### src/rtl/pipelined_shifter.sv
// Pipelined barrel shifter: one register stage per log2 shift level.
// SLL/SRL/SRA/ROR with a sideband tag and a whole-pipeline stall.
module pipelined_shifter #(
  parameter int WIDTH   = 64,
  parameter int SHAMT_W = $clog2(WIDTH),
  parameter int TAG_W   = 5
) (
  input  logic               clk,
  input  logic               reset,
  input  logic               in_valid,
  output logic               in_ready,
  input  logic [WIDTH-1:0]   in_data,
  input  logic [SHAMT_W-1:0] in_shamt,
  input  logic [1:0]         in_op,
  input  logic [TAG_W-1:0]   in_tag,
  output logic               out_valid,
  input  logic               out_ready,
  output logic [WIDTH-1:0]   out_data,
  output logic [TAG_W-1:0]   out_tag,
  output logic               out_zero
);

  localparam int L = SHAMT_W;

  localparam logic [1:0] OP_SLL = 2'b00;
  localparam logic [1:0] OP_SRL = 2'b01;
  localparam logic [1:0] OP_SRA = 2'b10;

  if (WIDTH < 8 || (WIDTH & (WIDTH - 1)) != 0
      || SHAMT_W != $clog2(WIDTH)) begin : g_bad_param
    $error("pipelined_shifter: bad WIDTH/SHAMT_W");
  end

  // Index k is the input of level k; index L is the last register.
  logic [L:0]                 vld_c;
  logic [L:0][WIDTH-1:0]      data_c;
  logic [L:0][1:0]            op_c;
  logic [L:0][SHAMT_W-1:0]    shamt_c;
  logic [L:0][TAG_W-1:0]      tag_c;
  logic                       advance;
  logic                       unused_tail;

  assign advance  = out_ready | ~vld_c[L];
  assign in_ready = advance;

  assign vld_c[0]   = in_valid;
  assign data_c[0]  = in_data;
  assign op_c[0]    = in_op;
  assign shamt_c[0] = in_shamt;
  assign tag_c[0]   = in_tag;

  for (genvar k = 0; k < L; k++) begin : g_lvl
    localparam int AMT = 1 << k;

    logic [WIDTH-1:0]   shf;
    logic               vld_q, vld_d;
    logic [WIDTH-1:0]   data_q, data_d;
    logic [1:0]         op_q, op_d;
    logic [SHAMT_W-1:0] shamt_q, shamt_d;
    logic [TAG_W-1:0]   tag_q, tag_d;

    // SRA keeps the MSB at every level, so it is the original sign.
    always_comb begin
      shf = data_c[k];
      if (shamt_c[k][k]) begin
        case (op_c[k])
          OP_SLL:
            shf = {data_c[k][WIDTH-AMT-1:0], {AMT{1'b0}}};
          OP_SRL:
            shf = {{AMT{1'b0}}, data_c[k][WIDTH-1:AMT]};
          OP_SRA:
            shf = {{AMT{data_c[k][WIDTH-1]}},
                   data_c[k][WIDTH-1:AMT]};
          default:
            shf = {data_c[k][AMT-1:0],
                   data_c[k][WIDTH-1:AMT]};
        endcase
      end
    end

    always_comb begin
      vld_d   = vld_q;
      data_d  = data_q;
      op_d    = op_q;
      shamt_d = shamt_q;
      tag_d   = tag_q;
      if (advance) begin
        vld_d   = vld_c[k];
        data_d  = shf;
        op_d    = op_c[k];
        shamt_d = shamt_c[k];
        tag_d   = tag_c[k];
      end
    end

    always_ff @(posedge clk) begin
      if (reset) begin
        vld_q   <= 1'b0;
        data_q  <= '0;
        op_q    <= '0;
        shamt_q <= '0;
        tag_q   <= '0;
      end else begin
        vld_q   <= vld_d;
        data_q  <= data_d;
        op_q    <= op_d;
        shamt_q <= shamt_d;
        tag_q   <= tag_d;
      end
    end

    assign vld_c[k+1]   = vld_q;
    assign data_c[k+1]  = data_q;
    assign op_c[k+1]    = op_q;
    assign shamt_c[k+1] = shamt_q;
    assign tag_c[k+1]   = tag_q;
  end

  assign unused_tail = ^{op_c[L], shamt_c[L]};

  assign out_valid = vld_c[L];
  assign out_data  = data_c[L];
  assign out_tag   = tag_c[L];
  assign out_zero  = ~|data_c[L];

endmodule

### config.mk
export PLATFORM = ihp-sg13g2
export DESIGN_NAME = pipelined_shifter
export DESIGN_NICKNAME = d
export VERILOG_FILES = /design/src/rtl/pipelined_shifter.sv
export SDC_FILE = /design/constraint.sdc
export NUM_CORES = 1
export LEC_CHECK = 0
export ABC_CLOCK_PERIOD_IN_PS = 1400
export BUFFER_PORTS_ARGS = -buffer_cell sg13g2_buf_4
export CORE_MARGIN = 20
export CORE_UTILIZATION = 35
export CTS_BUF_LIST = sg13g2_buf_8 sg13g2_buf_16
export DETAILED_ROUTE_END_ITERATION = 10
export PLACE_DENSITY = 0.61
export SLEW_MARGIN = 20
export SYNTH_ARGS = -nofsm -noshare
export SYNTH_HDL_FRONTEND = slang
export SYNTH_SLANG_ARGS = --single-unit
### constraint.sdc
create_clock -name clk -period 1.4 [get_ports clk]
set_input_delay 0.07 -clock clk [delete_from_list [all_inputs] [get_ports clk]]
set_output_delay 0.07 -clock clk [all_outputs]
set_load 0.1 [all_outputs]
==> results of run 1 <==
[path summary, 6_finish.rpt]
kind / from / end / slack (ps) / cells past startpoint
max: out_data[32] / out_zero / 20 / 5
min: in_data[30] / g_lvl[0].data_q[30] / 60 / 5
max reg2reg: out_valid / g_lvl[0].shamt_q[1] / 130 / 8
min reg2reg: g_lvl[4].tag_q[1] / g_lvl[4].tag_q[1] / 290 / 2
[Yosys cell counts]
master           number  area, um^2
sg13g2_a221oi_1     103        1500
sg13g2_buf_8         46        1090
sg13g2_and3_1         1        12.7
sg13g2_nand2_1      438        3180
sg13g2_mux2_1       269        4880
sg13g2_nand4_1        4        43.5
sg13g2_a21o_1        27         343
sg13g2_nor2_1       106         769
sg13g2_and2_1         2        18.1
sg13g2_or2_1          5        45.4
sg13g2_a21oi_2        1        14.5
sg13g2_buf_16         7         318
sg13g2_inv_1        269        1460
sg13g2_xnor2_1        1        14.5
sg13g2_dfrbpq_1     445       21800
sg13g2_a21oi_1      604        5480
sg13g2_nand2b_1       1        9.07
sg13g2_nor4_1        17         185
sg13g2_inv_2          2        14.5
sg13g2_o21ai_1      352        3190
sg13g2_inv_4          1        10.9
sg13g2_nor3_1        64         581
sg13g2_nand3_1        4        36.3
sg13g2_nor2b_1       35         318
sg13g2_tiehi          1        7.26
sg13g2_buf_1         78         566
sg13g2_a22oi_1       27         293
sg13g2_buf_2        107         971
sg13g2_buf_4         62         900
[power breakdown]
part | internal, uW | switching (uW) | total, uW
clock | 6800 | 3710 | 10500
sequential | 18000 | 477 | 18500
combinational | 1280 | 1460 | 2740
[metal layers]
layer / GRT usage / vias to the layer above
Metal2: 0.192 / 10600
Metal3: 0.125 / 545
Metal1: - / 12400
Metal4: 0.000986 / 0
Metal5: 0 / -
[sequential cells by signal, summed over array words and instances (netlist names)]
register,flops
out_valid,1
g_lvl.shamt_q,15
g_lvl.vld_q,5
out_tag,5
out_data,64
g_lvl.data_q,320
g_lvl.tag_q,25
g_lvl.op_q,10
[per-stage QoR]
step           setup TNS (ps)  hold WS [ps]  instance area [um^2]
2_1_floorplan           -8.58           180                 51500
3_3_place_gp                0           246                 54500
3_5_place_dp           -48620           248                 54600
4_1_cts                 -26.6         0.582                 58300
5_1_grt                  -142          6.22                 58500
6_report                    0          60.3                 58500
[cells by family (layout without fill, tap and decap cells)]
| logic type | count (synthesis) | in the layout |
|---|---|---|
| compound gates | 1114 | 1114 |
| simple gates | 677 | 677 |
| buf+inv | 572 | 1076 |
| flops | 445 | 445 |
| mux | 269 | 269 |
| other cells | 1 | 445 |
| xor+xnor | 1 | 1 |
[worst register-to-register path, stage delays in order, from the launching register on]
cell             delay (ps)
sg13g2_dfrbpq_1         180
sg13g2_nor2b_2          130
sg13g2_buf_8             90
sg13g2_buf_16            70
sg13g2_buf_8            100
sg13g2_buf_1            190
sg13g2_buf_1            220
sg13g2_nand2_1           90
sg13g2_a21oi_1           80
[final cells by class]
cell class	count	share of cell area
clock buffer	66	0.0508
inverter	272	0.0255
multi-input combinational	2061	0.360
sequential	445	0.375
tie	445	0.0553
timing repair buffer	738	0.133
[timing repair]
action,4_1_cts,5_1_grt
resized for setup,13,30
hold buffers,41,1
setup endpoints to repair,265,168
pin swaps,5,6
hold endpoints to repair,40,1
setup buffers,2,0
==> flow_results.org, run 1 <==
** Place
- Number of input and output port buffers inserted :: between 150 and 200
- Hpwl dp :: 82.4 mm
- After detailed placement, the design holds a cell count of a little under 4k.
- Weighted congestion reported at the end of routability-driven placement :: 0.517
- At the placement stage, the worst setup path has a slack of -333 ps.

** Logic synthesis
- After synthesis, the largest family of logic cells by area is compound AO/OA/AOI/OAI gates.
- In this run, synthesis produced a sequential element count of between 400 and 500.
- Post-Syn Area per Cell :: 15.6 um^2
- For this run, the number of Yosys warnings is 1.
- Summing every instance area after synthesis gives 48000 um^2.
- Of the total synthesized cell area, the portion taken by AND, OR, NAND and NOR gates is 0.108.
- The portion of synthesized area spent on multiplexers is 0.102.
- The synthesized netlist contains 29 unique library cells.
- Synthesis produced 3079 cells.
- Xor/xnor cell area share of the yosys netlist :: 0.000302
- The compound-gate portion of the synthesized area was 0.225.
- For this run, the register share of the synthesized area comes to 0.454.

** CTS
- The clock reaches the later pin of the worst-skew pair after 300 ps.
- In this run the clock root is driven by a sg13g2_buf_16.
- Clock tree synthesis found a total of between 400 and 500 sinks.
- Counting the buffers created by CTS gives 65.
- Post-CTS clock slew at the launch and capture registers of the worst setup and hold paths :: 20 ps
- Count of H-tree levels built during CTS :: 3
- CTS tree :: done
- The clock passes through at most 3 buffers.

** Worst setup path
- Cell class contributing the biggest share of worst-path delay :: simple AND/OR/NAND/NOR gates
- The worst setup path is of the reg -> out kind.
- For the worst setup path, the data required time is 1330 ps.
- In this design, the stage delay of the slowest critical-path cell is approximately 190 ps.
- The worst setup path is launched from a flip-flop.
- Library cell appearing most often on the critical path :: sg13g2_nor4_2
- Critical path's slowest cell :: sg13g2_dfrbpq_2
- Data arrival at the endpoint of the critical path :: 1310 ps
- The critical path goes through nor4_2 > nand4_1 > buf_2 > nor4_2 > buf_8.
- Along the worst path, the maximum fanout reaches 3.
- Crit path buffers/inverters :: 2
- STA classifies the critical path endpoint as a primary output.

** Cells and area
- Excluding fillers, the count of instances in the completed layout stands at approximately 4.0k.
- The multi-input combinational cells in the finished layout cover a total of 21100 um^2.
- From synthesis to final layout, the design area changed by 21.7%.
- Final net count :: 4109
- The library cell used most frequently in the layout, excluding fill and tap cells, is sg13g2_a21oi_1.
- Sequential standard cell area :: 21900 um^2
- In the layout the commonest cells are sg13g2_a21oi_1 (604), sg13g2_tiehi (445), sg13g2_nand2_1 (438).
- Final core utilization :: 0.431
- Final-layout fill cell count :: 8348
- The number of antenna diodes in the final layout is 0.
- Of the cells placed in the final design, the portion with a size suffix greater than 1 is 0.108.

** Timing
- Final critical-path share of the clock period :: 0.986
- Setup violations remaining at the end of the flow were counted as 0.
- Actual slew at the worst max-slew pin :: 312 ps
- Final Worst Setup Slack :: 19.5 ps
- Number of max-fanout violations in the final report :: 0
- For the final database, setup skew stands at 18.3 ps.
- Achievable frequency :: 724 MHz
- After layout, the minimum clock period comes to 1380 ps.
- Unrepaired setup endpoints after global routing :: yes
- Number of slew-limit violations in the final report :: 0
- The number of hold violations in the final report was 0.
- Worst slew margin relative to its limit :: 0.875

** Drt
- DRT Wirelength :: approximately 100 mm
- For this run, the detailed router's first-pass iteration total came to 5.
- Dividing the detail-routed via count by the number of cells gives 5.84.
- After detailed routing, the wire length on Metal2 is 53.7 mm.
- The detailed router used layers up to and including Metal4.
- Number of nets with antenna violations after routing :: 0
- Wire segments on Metal3 add up to 46.0 mm in the final route.
- Total via count after detailed routing :: about 24k
- DRC errors left :: 0
- Iteration-0 DRC count of the detailed router :: 1326
- Total Metal4 wirelength after detailed routing :: about 3.3 mm
- Detail-routed net length per standard cell :: 25.6 um

** Die
- Core region area :: 136000 um^2
- In this run the count of I/O pins placed on the die edge is 153.
- The floorplan step set the die height to 411 um.
- For this floorplan the total number of well-tap instances is 0.
- The initial utilization of the core area, before any placement, comes to 0.354.
- The die covers 169000 um^2.
- Row generation in the floorplan step produced 97 rows.
- Die Wd :: 411 um

** GRT
- Across every metal layer, demand over resource in global routing totals 0.0778.
- The first global-routing pass estimated 159 mm of wire.
- The number of antenna violations at the first check in global routing was 0.
- The number of global-route vias before repair is 23.7k.
- Entering global routing, the biggest net connects 9 pins.
- Global-route congestion overflow total :: 0

** Run
- Max-Cap Viols :: 0

** Pwr
- IR analysis of the VDD net gives a maximum drop of 10400 uV.
- Leakage power total :: between 5 and 6 uW
- Power density over cell area :: 542 nW/um^2
- The design draws between 30000 and 40000 uW.

** Min path
- The min-delay analysis places its worst path in the category in -> reg.

** Run status
- The run finished with clean final reports.
Power figures use the tool's default switching activity.
==> run 2: changes to the inputs <==
--- a/config.mk
+++ b/config.mk
@@ -12,6 +12,7 @@
 export CTS_BUF_LIST = sg13g2_buf_8 sg13g2_buf_16
 export DETAILED_ROUTE_END_ITERATION = 10
 export PLACE_DENSITY = 0.61
+export RECOVER_POWER = 50
 export SLEW_MARGIN = 20
 export SYNTH_ARGS = -nofsm -noshare
 export SYNTH_HDL_FRONTEND = slang
==> run 2 against run 1 <==
Effect of this change: final area down 1.0%; sequential power about the same; setup slack better by 14 ps; final cell count did not move.
==> flow_results.org, run 2 (synthesis results as in run 1) <==
** Worst setup path
- Reg-to-reg critical path endpoint :: g_lvl[3].data_q[0]
- Worst Path Max Fanout :: 8
- Data required time at the worst endpoint :: between 1500 and 2000 ps
- Together, buffers and inverters on the worst path number 5.
- CP Class :: reg -> reg
- Beginning of the worst register-to-register path :: out_valid
- For the worst setup path, the data arrival time is 1520 ps.
- Grouping stages by cell kind, the critical path spends the most delay in buffers and inverters.
- Critical Path End Type :: flip-flop
- R2r worst-path depth :: 8
- Critical Path Max Stage Delay :: approximately 210 ps
- Setup slack on the worst reg-to-reg path comes out at 30 ps.
- Critical path's slowest cell :: sg13g2_buf_1
- Worst-path cell chain :: nor2b_2 > buf_1 > inv_4 > buf_1 > buf_1 > buf_1 > nor2_1 > nor3_1
- CP Launch Type :: flip-flop
- Library cell appearing most often on the critical path :: sg13g2_buf_1

** Run
- Max-cap violations in this run came to 0.

** Timing
- Sum Neg Setup Slack :: 0 ps
- Unrepaired setup endpoints after global routing :: yes
- Achievable frequency :: 732 MHz
- The max-fanout violation count came to 0.
- The number of hold violations in the final report came to 0.
- Dividing the final minimum period by the clock period gives 0.976.
- Between clock sinks in the finished design, the worst skew comes to roughly 17 ps.
- Setup violations remaining at the end of the flow were counted as 0.
- Final critical-path required period :: 1370 ps
- Measured against its own limit, the worst slew margin works out to 0.822.
- Number of slew-limit violations in the final report :: 0
- At the pin with the least slew margin, the transition time is 445 ps.

** Min path
- The tightest min-delay check is of the in -> reg type.
- For hold timing, the worst endpoint is g_lvl[0].data_q[30].
- Min-delay src :: in_data[30]
- The worst hold path passes through 5 cells.

** Drt
- In the routed layout, each cell is associated on average with a via count of roughly 5.8.
- Number of nets with antenna violations after routing :: 0
- Detail-routed net length per standard cell :: 25.6 um
- For this run, design rule violations remaining after detail routing come to 0.
- Wires add up to between 100 and 150 mm.
- Pre-Repair DR Iteration Count :: 5
- The detailed router finished its first iteration with 1366 violations.
- The routed layout has 23.5k vias.

** Cells and area
- The area growth from synthesis to layout is 20.4%.
- With fillers left out, the area of the finished cells amounts to roughly 58000 um^2.
- Leaving out fill and tap cells, the most frequent cell in the layout is sg13g2_a21oi_1.
- Final core utilization :: 0.426
- The library cells used most frequently in the layout, excluding fill and tap cells, are sg13g2_a21oi_1 (604), sg13g2_buf_1 (500), sg13g2_tiehi (445).
- Final net count :: 4109
- The register with the most flip-flops in the layout has 320 of them.
- Of the cells placed in the final design, the portion with a size suffix greater than 1 is 0.0859.
- More flip-flops sit in one register than any other, and that register is g_lvl.data_q.
- The number of antenna diodes in the final layout is 0.

** Die
- Die area :: 169000 um^2
- In this run the vertical extent of the chip is 411 um.
- 153 I/O pins were placed.
- Std-Cell Rows :: 97
- Tap cell count :: 0
- Die Wd :: about 410 um
- The floorplan step defined a core boundary enclosing 136000 um^2.
- The initial utilization of the core area, before any placement, comes to 0.354.

** Pwr
- For this design the static power due to leakage is 5.15 uW.
- The worst-case IR drop observed on VDD is around 11000 uV.
- Power density over cell area :: about 550 nW/um^2
- Total power for the finished layout comes to 31700 uW.

** CTS
- After clock tree synthesis, the clock-pin slew on the worst setup and hold paths is around 20 ps.
- CTS tree :: done
- For the worst-skew pair, the clock arrives at the later sink with an insertion delay of ~300 ps.
- The number of clock buffers added by TritonCTS is 65.
- The longest clock path from root to sink contains 3 buffers.
- Root buf cell :: sg13g2_buf_16
- Clock sinks :: 445
- In this run the number of H-tree levels came out at 3.

** GRT
- Global-route congestion overflow total :: 0
- The number of antenna violations at the first check in global routing came to 0.
- The first global-routing pass estimated ~160 mm of wire.
- Global routing usage summed across all routing layers :: 0.0778
- Number of global-route vias before repair :: 23.7k
- Maximum number of pins on one net before global-route repair :: 9

** Place
- Buffers placed on the I/O ports in this run total roughly 150.
- Area post-placement :: ~55000 um^2
- Summed over all nets, the half-perimeter wirelength after detailed placement is 82.4 mm.
- At the end of routability-driven placement, the weighted congestion stood at about 0.52.

** Run status
- Outcome :: completed
-- run 2: changes by cell type in the layout (fill, tap and decap cells not counted) --
cell	previous run	this run
sg13g2_buf_1	414	500
sg13g2_buf_4	160	90
sg13g2_buf_2	80	67
sg13g2_buf_8	41	38
sg13g2_or2_1	3	4
sg13g2_or2_2	2	1
-- run 2: layout make-up --
type,instances,area (um^2)
Fill cell,8400,77800
Sequential cell,445,21900
Multi-Input combinational cell,2061,21100
Timing Repair Buffer,738,7190
Tie cell,445,3230
Clock buffer,66,2970
Inverter,272,1490
-- run 2: worst max path at each step --
stage / start / endpoint / slack (ps) / cells after the start
after detailed placement: out_valid / g_lvl[0].data_q[42] / -330 / 10
final: out_valid / g_lvl[3].data_q[0] / 30 / 8
after global routing: out_data[32] / out_zero / -140 / 5
after floorplan: out_data[51] / out_zero / -9 / 3
after global placement: out_valid / g_lvl[4].data_q[36] / 140 / 7
after CTS: out_data[28] / out_zero / -30 / 4
-- run 2: repair_timing --
item / in CTS / in global routing
setup buffers: 2 / 0
pin swaps: 5 / 6
setup endpoints to repair: 265 / 168
resized for setup: 13 / 30
hold endpoints to repair: 40 / 1
hold buffers: 41 / 1
-- run 2: routing by layer --
layer / part of all wire / routed length (um) / track usage / vias up
Metal1: - / - / - / 12400
Metal4: 0.038 / 3920 / 0.000986 / 6
Metal2: 0.52 / 53200 / 0.192 / 10600
Metal5: 0.0010 / 106 / 0 / -
Metal3: 0.44 / 45800 / 0.125 / 558
-- run 2: metrics by stage --
step                hold WS (ps)  setup slack, ps  cells
floorplan                    180            -8.58   3523
global placement             246              142   3907
detailed placement           248             -333   3917
CTS                        0.582            -26.6   4026
global route                6.22             -137   4027
finish                      61.3             33.7   4027
-- run 2: where the power goes --
part | switching (uW) | internal (uW)
Sequential | 471 | 18000
Combinational | 1460 | 1250
Clock | 3720 | 6800
-- run 2: worst min-delay path, delay by kind of cell --
family | cells | cell delay (ps)
AOI/OAI and AO/OA | 3 | 150
buffers and inverters | 2 | 90
==> run 3: changes to the inputs <==
==> constraint.sdc (replaced) <==
create_clock -name clk -period 1.4 [get_ports clk]
set_input_delay 0.07 -clock clk [delete_from_list [all_inputs] [get_ports clk]]
set_output_delay 0.07 -clock clk [all_outputs]
set_load 0.005 [all_outputs]
==> run 3 against run 2 <==
Effect of this change: the run now ends with negative setup slack unresolved; critical endpoint is now g_lvl[4].data_q[38]; setup slack lost 93 ps; highest routed layer is now Metal4; sequential share of layout area shrank 0.39 points; non-clock buffer count shrank 8; final cell count shrank 0.20%; sequential power is essentially flat; core utilization grew 0.23 points; via count grew 0.26%; final area grew 0.55%; critical path depth shrank 2; clock skew shrank 7.9 ps; maximum frequency shrank 6.4%.
==> flow_results.org, run 3 (synthesis results as in run 1) <==
** GRT
- Global-route wire length before repair :: approximately 160 mm
- Global-route congestion overflow total :: 0
- Across every metal layer, demand over resource in global routing totals 0.0789.
- The number of global-route vias before repair was 23.4k.
- Maximum number of pins on one net before global-route repair :: 9
- The number of antenna violations at the first check in global routing came to 0.

** Drt
- Total via count after detailed routing :: around 24k
- Number of nets with antenna violations after routing :: 0
- Detail-routed net length per standard cell :: approximately 26 um
- In the routed design, unresolved DRC markers number 0.
- In the routed layout, each cell is associated on average with a via count of 5.87.
- Iteration-0 DRC count of the detailed router :: between 1k and 1.5k
- The pre-antenna-repair detailed-routing pass consisted of 5 iterations.
- Wires add up to between 100 and 150 mm.

** Pwr
- Power density over cell area :: between 500 and 600 nW/um^2
- Largest voltage drop on the vdd net :: 14700 uV
- Total power for the finished layout comes to roughly 32000 uW.
- Leakage power total :: 5.13 uW

** Cells and area
- Ratio of cells with drive above 1 in the final layout :: 0.0702
- Largest register by flop count :: g_lvl.data_q
- The register with the most flip-flops in the layout has 320 of them.
- The number of antenna diodes in the final layout is 0.
- Number of standard cells in the final layout excluding fillers :: 4019
- Final-layout fill cell count :: 8360
- Leaving out fill and tap cells, the most frequent cell in the layout is sg13g2_a21oi_1.
- In the final layout, the multi-input gates occupy 21000 um^2.
- Final net count :: 4101
- Commonest cells after routing, fill and taps aside :: sg13g2_a21oi_1 (604), sg13g2_tiehi (445), sg13g2_dfrbpq_1 (439)
- Area growth from synthesis to layout :: 21.1%
- In the final layout, flip-flops and latches occupy 21800 um^2.

** Timing
- Setup violations remaining at the end of the flow were counted as 16.
- The smallest clock period supported by the final layout is computed as 1460 ps.
- Final hold analysis gives a worst-case slack of around 57 ps.
- Final setup skew :: 9.07 ps
- Unrepaired setup endpoints after global routing :: yes
- The max-fanout violation count is 0.
- Across all setup checks in the final design, the least slack found is -59.0 ps.
- Actual slew at the worst max-slew pin :: 305 ps
- Worst slew margin relative to its limit :: 0.878
- The number of pins exceeding their max-slew limit in the final report is 0.
- Summed over all failing endpoints, the final setup total negative slack is -406 ps.
- For this run, the top clock speed supported by timing is 685 MHz.
- Final critical-path share of the clock period :: 1.04
- Hold Fails Final Rpt :: 0

** Worst setup path
- CP Class :: reg -> reg
- STA classifies the critical path endpoint as a flip-flop.
- Critical Path Max Stage Delay :: 310 ps
- Data required time at the worst endpoint :: 1570 ps
- Worst-path cell chain :: or2_1 > buf_1 > buf_8 > mux2_1 > o21ai_1 > a21oi_1
- Worst Path Max Fanout :: 8
- Across all register-to-register paths, the minimum setup slack is -60 ps.
- For the worst setup path, the data arrival time is 1630 ps.
- Critical path's slowest cell :: sg13g2_buf_1
- CP Launch Type :: flip-flop

** CTS
- Post-CTS clock slew at the launch and capture registers of the worst setup and hold paths :: 30 ps
- The H-tree was split into 3 levels.
- TritonCTS built the clock tree.
- Clock tree buffer depth :: 3
- Buffers inserted during clock tree synthesis total 65.
- Clock sinks :: 445
- The tree is rooted in a sg13g2_buf_16.
- Skew-Pair Late Insertion Delay :: 300 ps

** Die
- Core region area :: about 140000 um^2
- Initial core utilization :: 0.354
- 153 I/O pins were placed.
- Row generation in the floorplan step produced 97 rows.
- Measured along the y axis, the die boundary spans just over 400 um.
- The floorplan step set the die width to roughly 410 um.
- The die covers 169000 um^2.
- During tapcell insertion the tool placed 0 well taps.

** Place
- Hpwl dp :: 84.4 mm
- Weighted congestion reported at the end of routability-driven placement :: 0.518
- Number of input and output port buffers inserted :: 152
- Counting tap cells, the placed design contains a total of 3895 instances.

** Run status
- Failing checks :: negative setup slack
- The flow ran to the end, but the final reports show violations.

** Run
- Max-Cap Viols :: 0

** Min path
- Class of the worst hold path :: in -> reg
-- run 3: cell types whose count changed in the layout (fill, tap and decap cells not counted), sizes merged --
cell	delta
dlygate4sd3	+11
dlygate4sd2	+64
buf	-83
-- run 3: power breakdown --
group / switching, uW / internal [uW] / total (uW)
combinational: 1290 / 1260 / 2560
clock: 3750 / 6800 / 10600
sequential: 471 / 18000 / 18400
total: 5520 / 26000 / 31500
-- run 3: worst paths after layout --
check | startpoint | to | cells after the start
max reg2reg | g_lvl[3].op_q[1] | g_lvl[4].data_q[38] | 6
min reg2reg | out_tag[0] | out_tag[0] | 2
max | g_lvl[3].op_q[1] | g_lvl[4].data_q[38] | 6
min | in_data[0] | g_lvl[0].data_q[0] | 3
-- run 3: cell type report --
type	count	share of cell area
clock buffer	66	0.0511
inverter	272	0.0256
multi-input combinational	2061	0.361
sequential	445	0.375
tie	445	0.0555
timing repair buffer	730	0.132
-- run 3: critical path: cells and delay by family, from the launching register on --
family,cells,cell delay (ps)
and+or+nand+nor,1,200
DFF,1,220
muxes,1,160
AOI/OAI and AO/OA,2,290
buffers and inverters,2,470
-- run 3: through the flow --
| step | util | area [um^2] | worst slack [ps] |
|---|---|---|---|
| floorplan | - | 51300 | 409 |
| global placement | 0.401 | 54400 | 167 |
| detailed placement | 0.401 | 54400 | -110 |
| CTS | 0.430 | 58400 | -40.5 |
| global route | 0.429 | 58200 | -123 |
| finish | 0.429 | 58200 | -59.0 |
-- run 3: routing by layer --
metal | up-vias | track usage | routed length, um
Metal3 | 509 | 0.123 | 45600
Metal1 | 12400 | - | -
Metal2 | 10700 | 0.198 | 55500
Metal4 | 0 | 0.00180 | 3620
Metal5 | - | 0 | 0
-- run 3: repair_timing --
action | 4_1_cts | 5_1_grt
pin swaps | 4 | 1
gates cloned | 0 | 0
hold buffers | 53 | 0
gates resized for setup | 18 | 9
endpoints found under the hold margin | 52 | 0
endpoints found under the setup margin | 19 | 21
setup buffers | 4 | 1
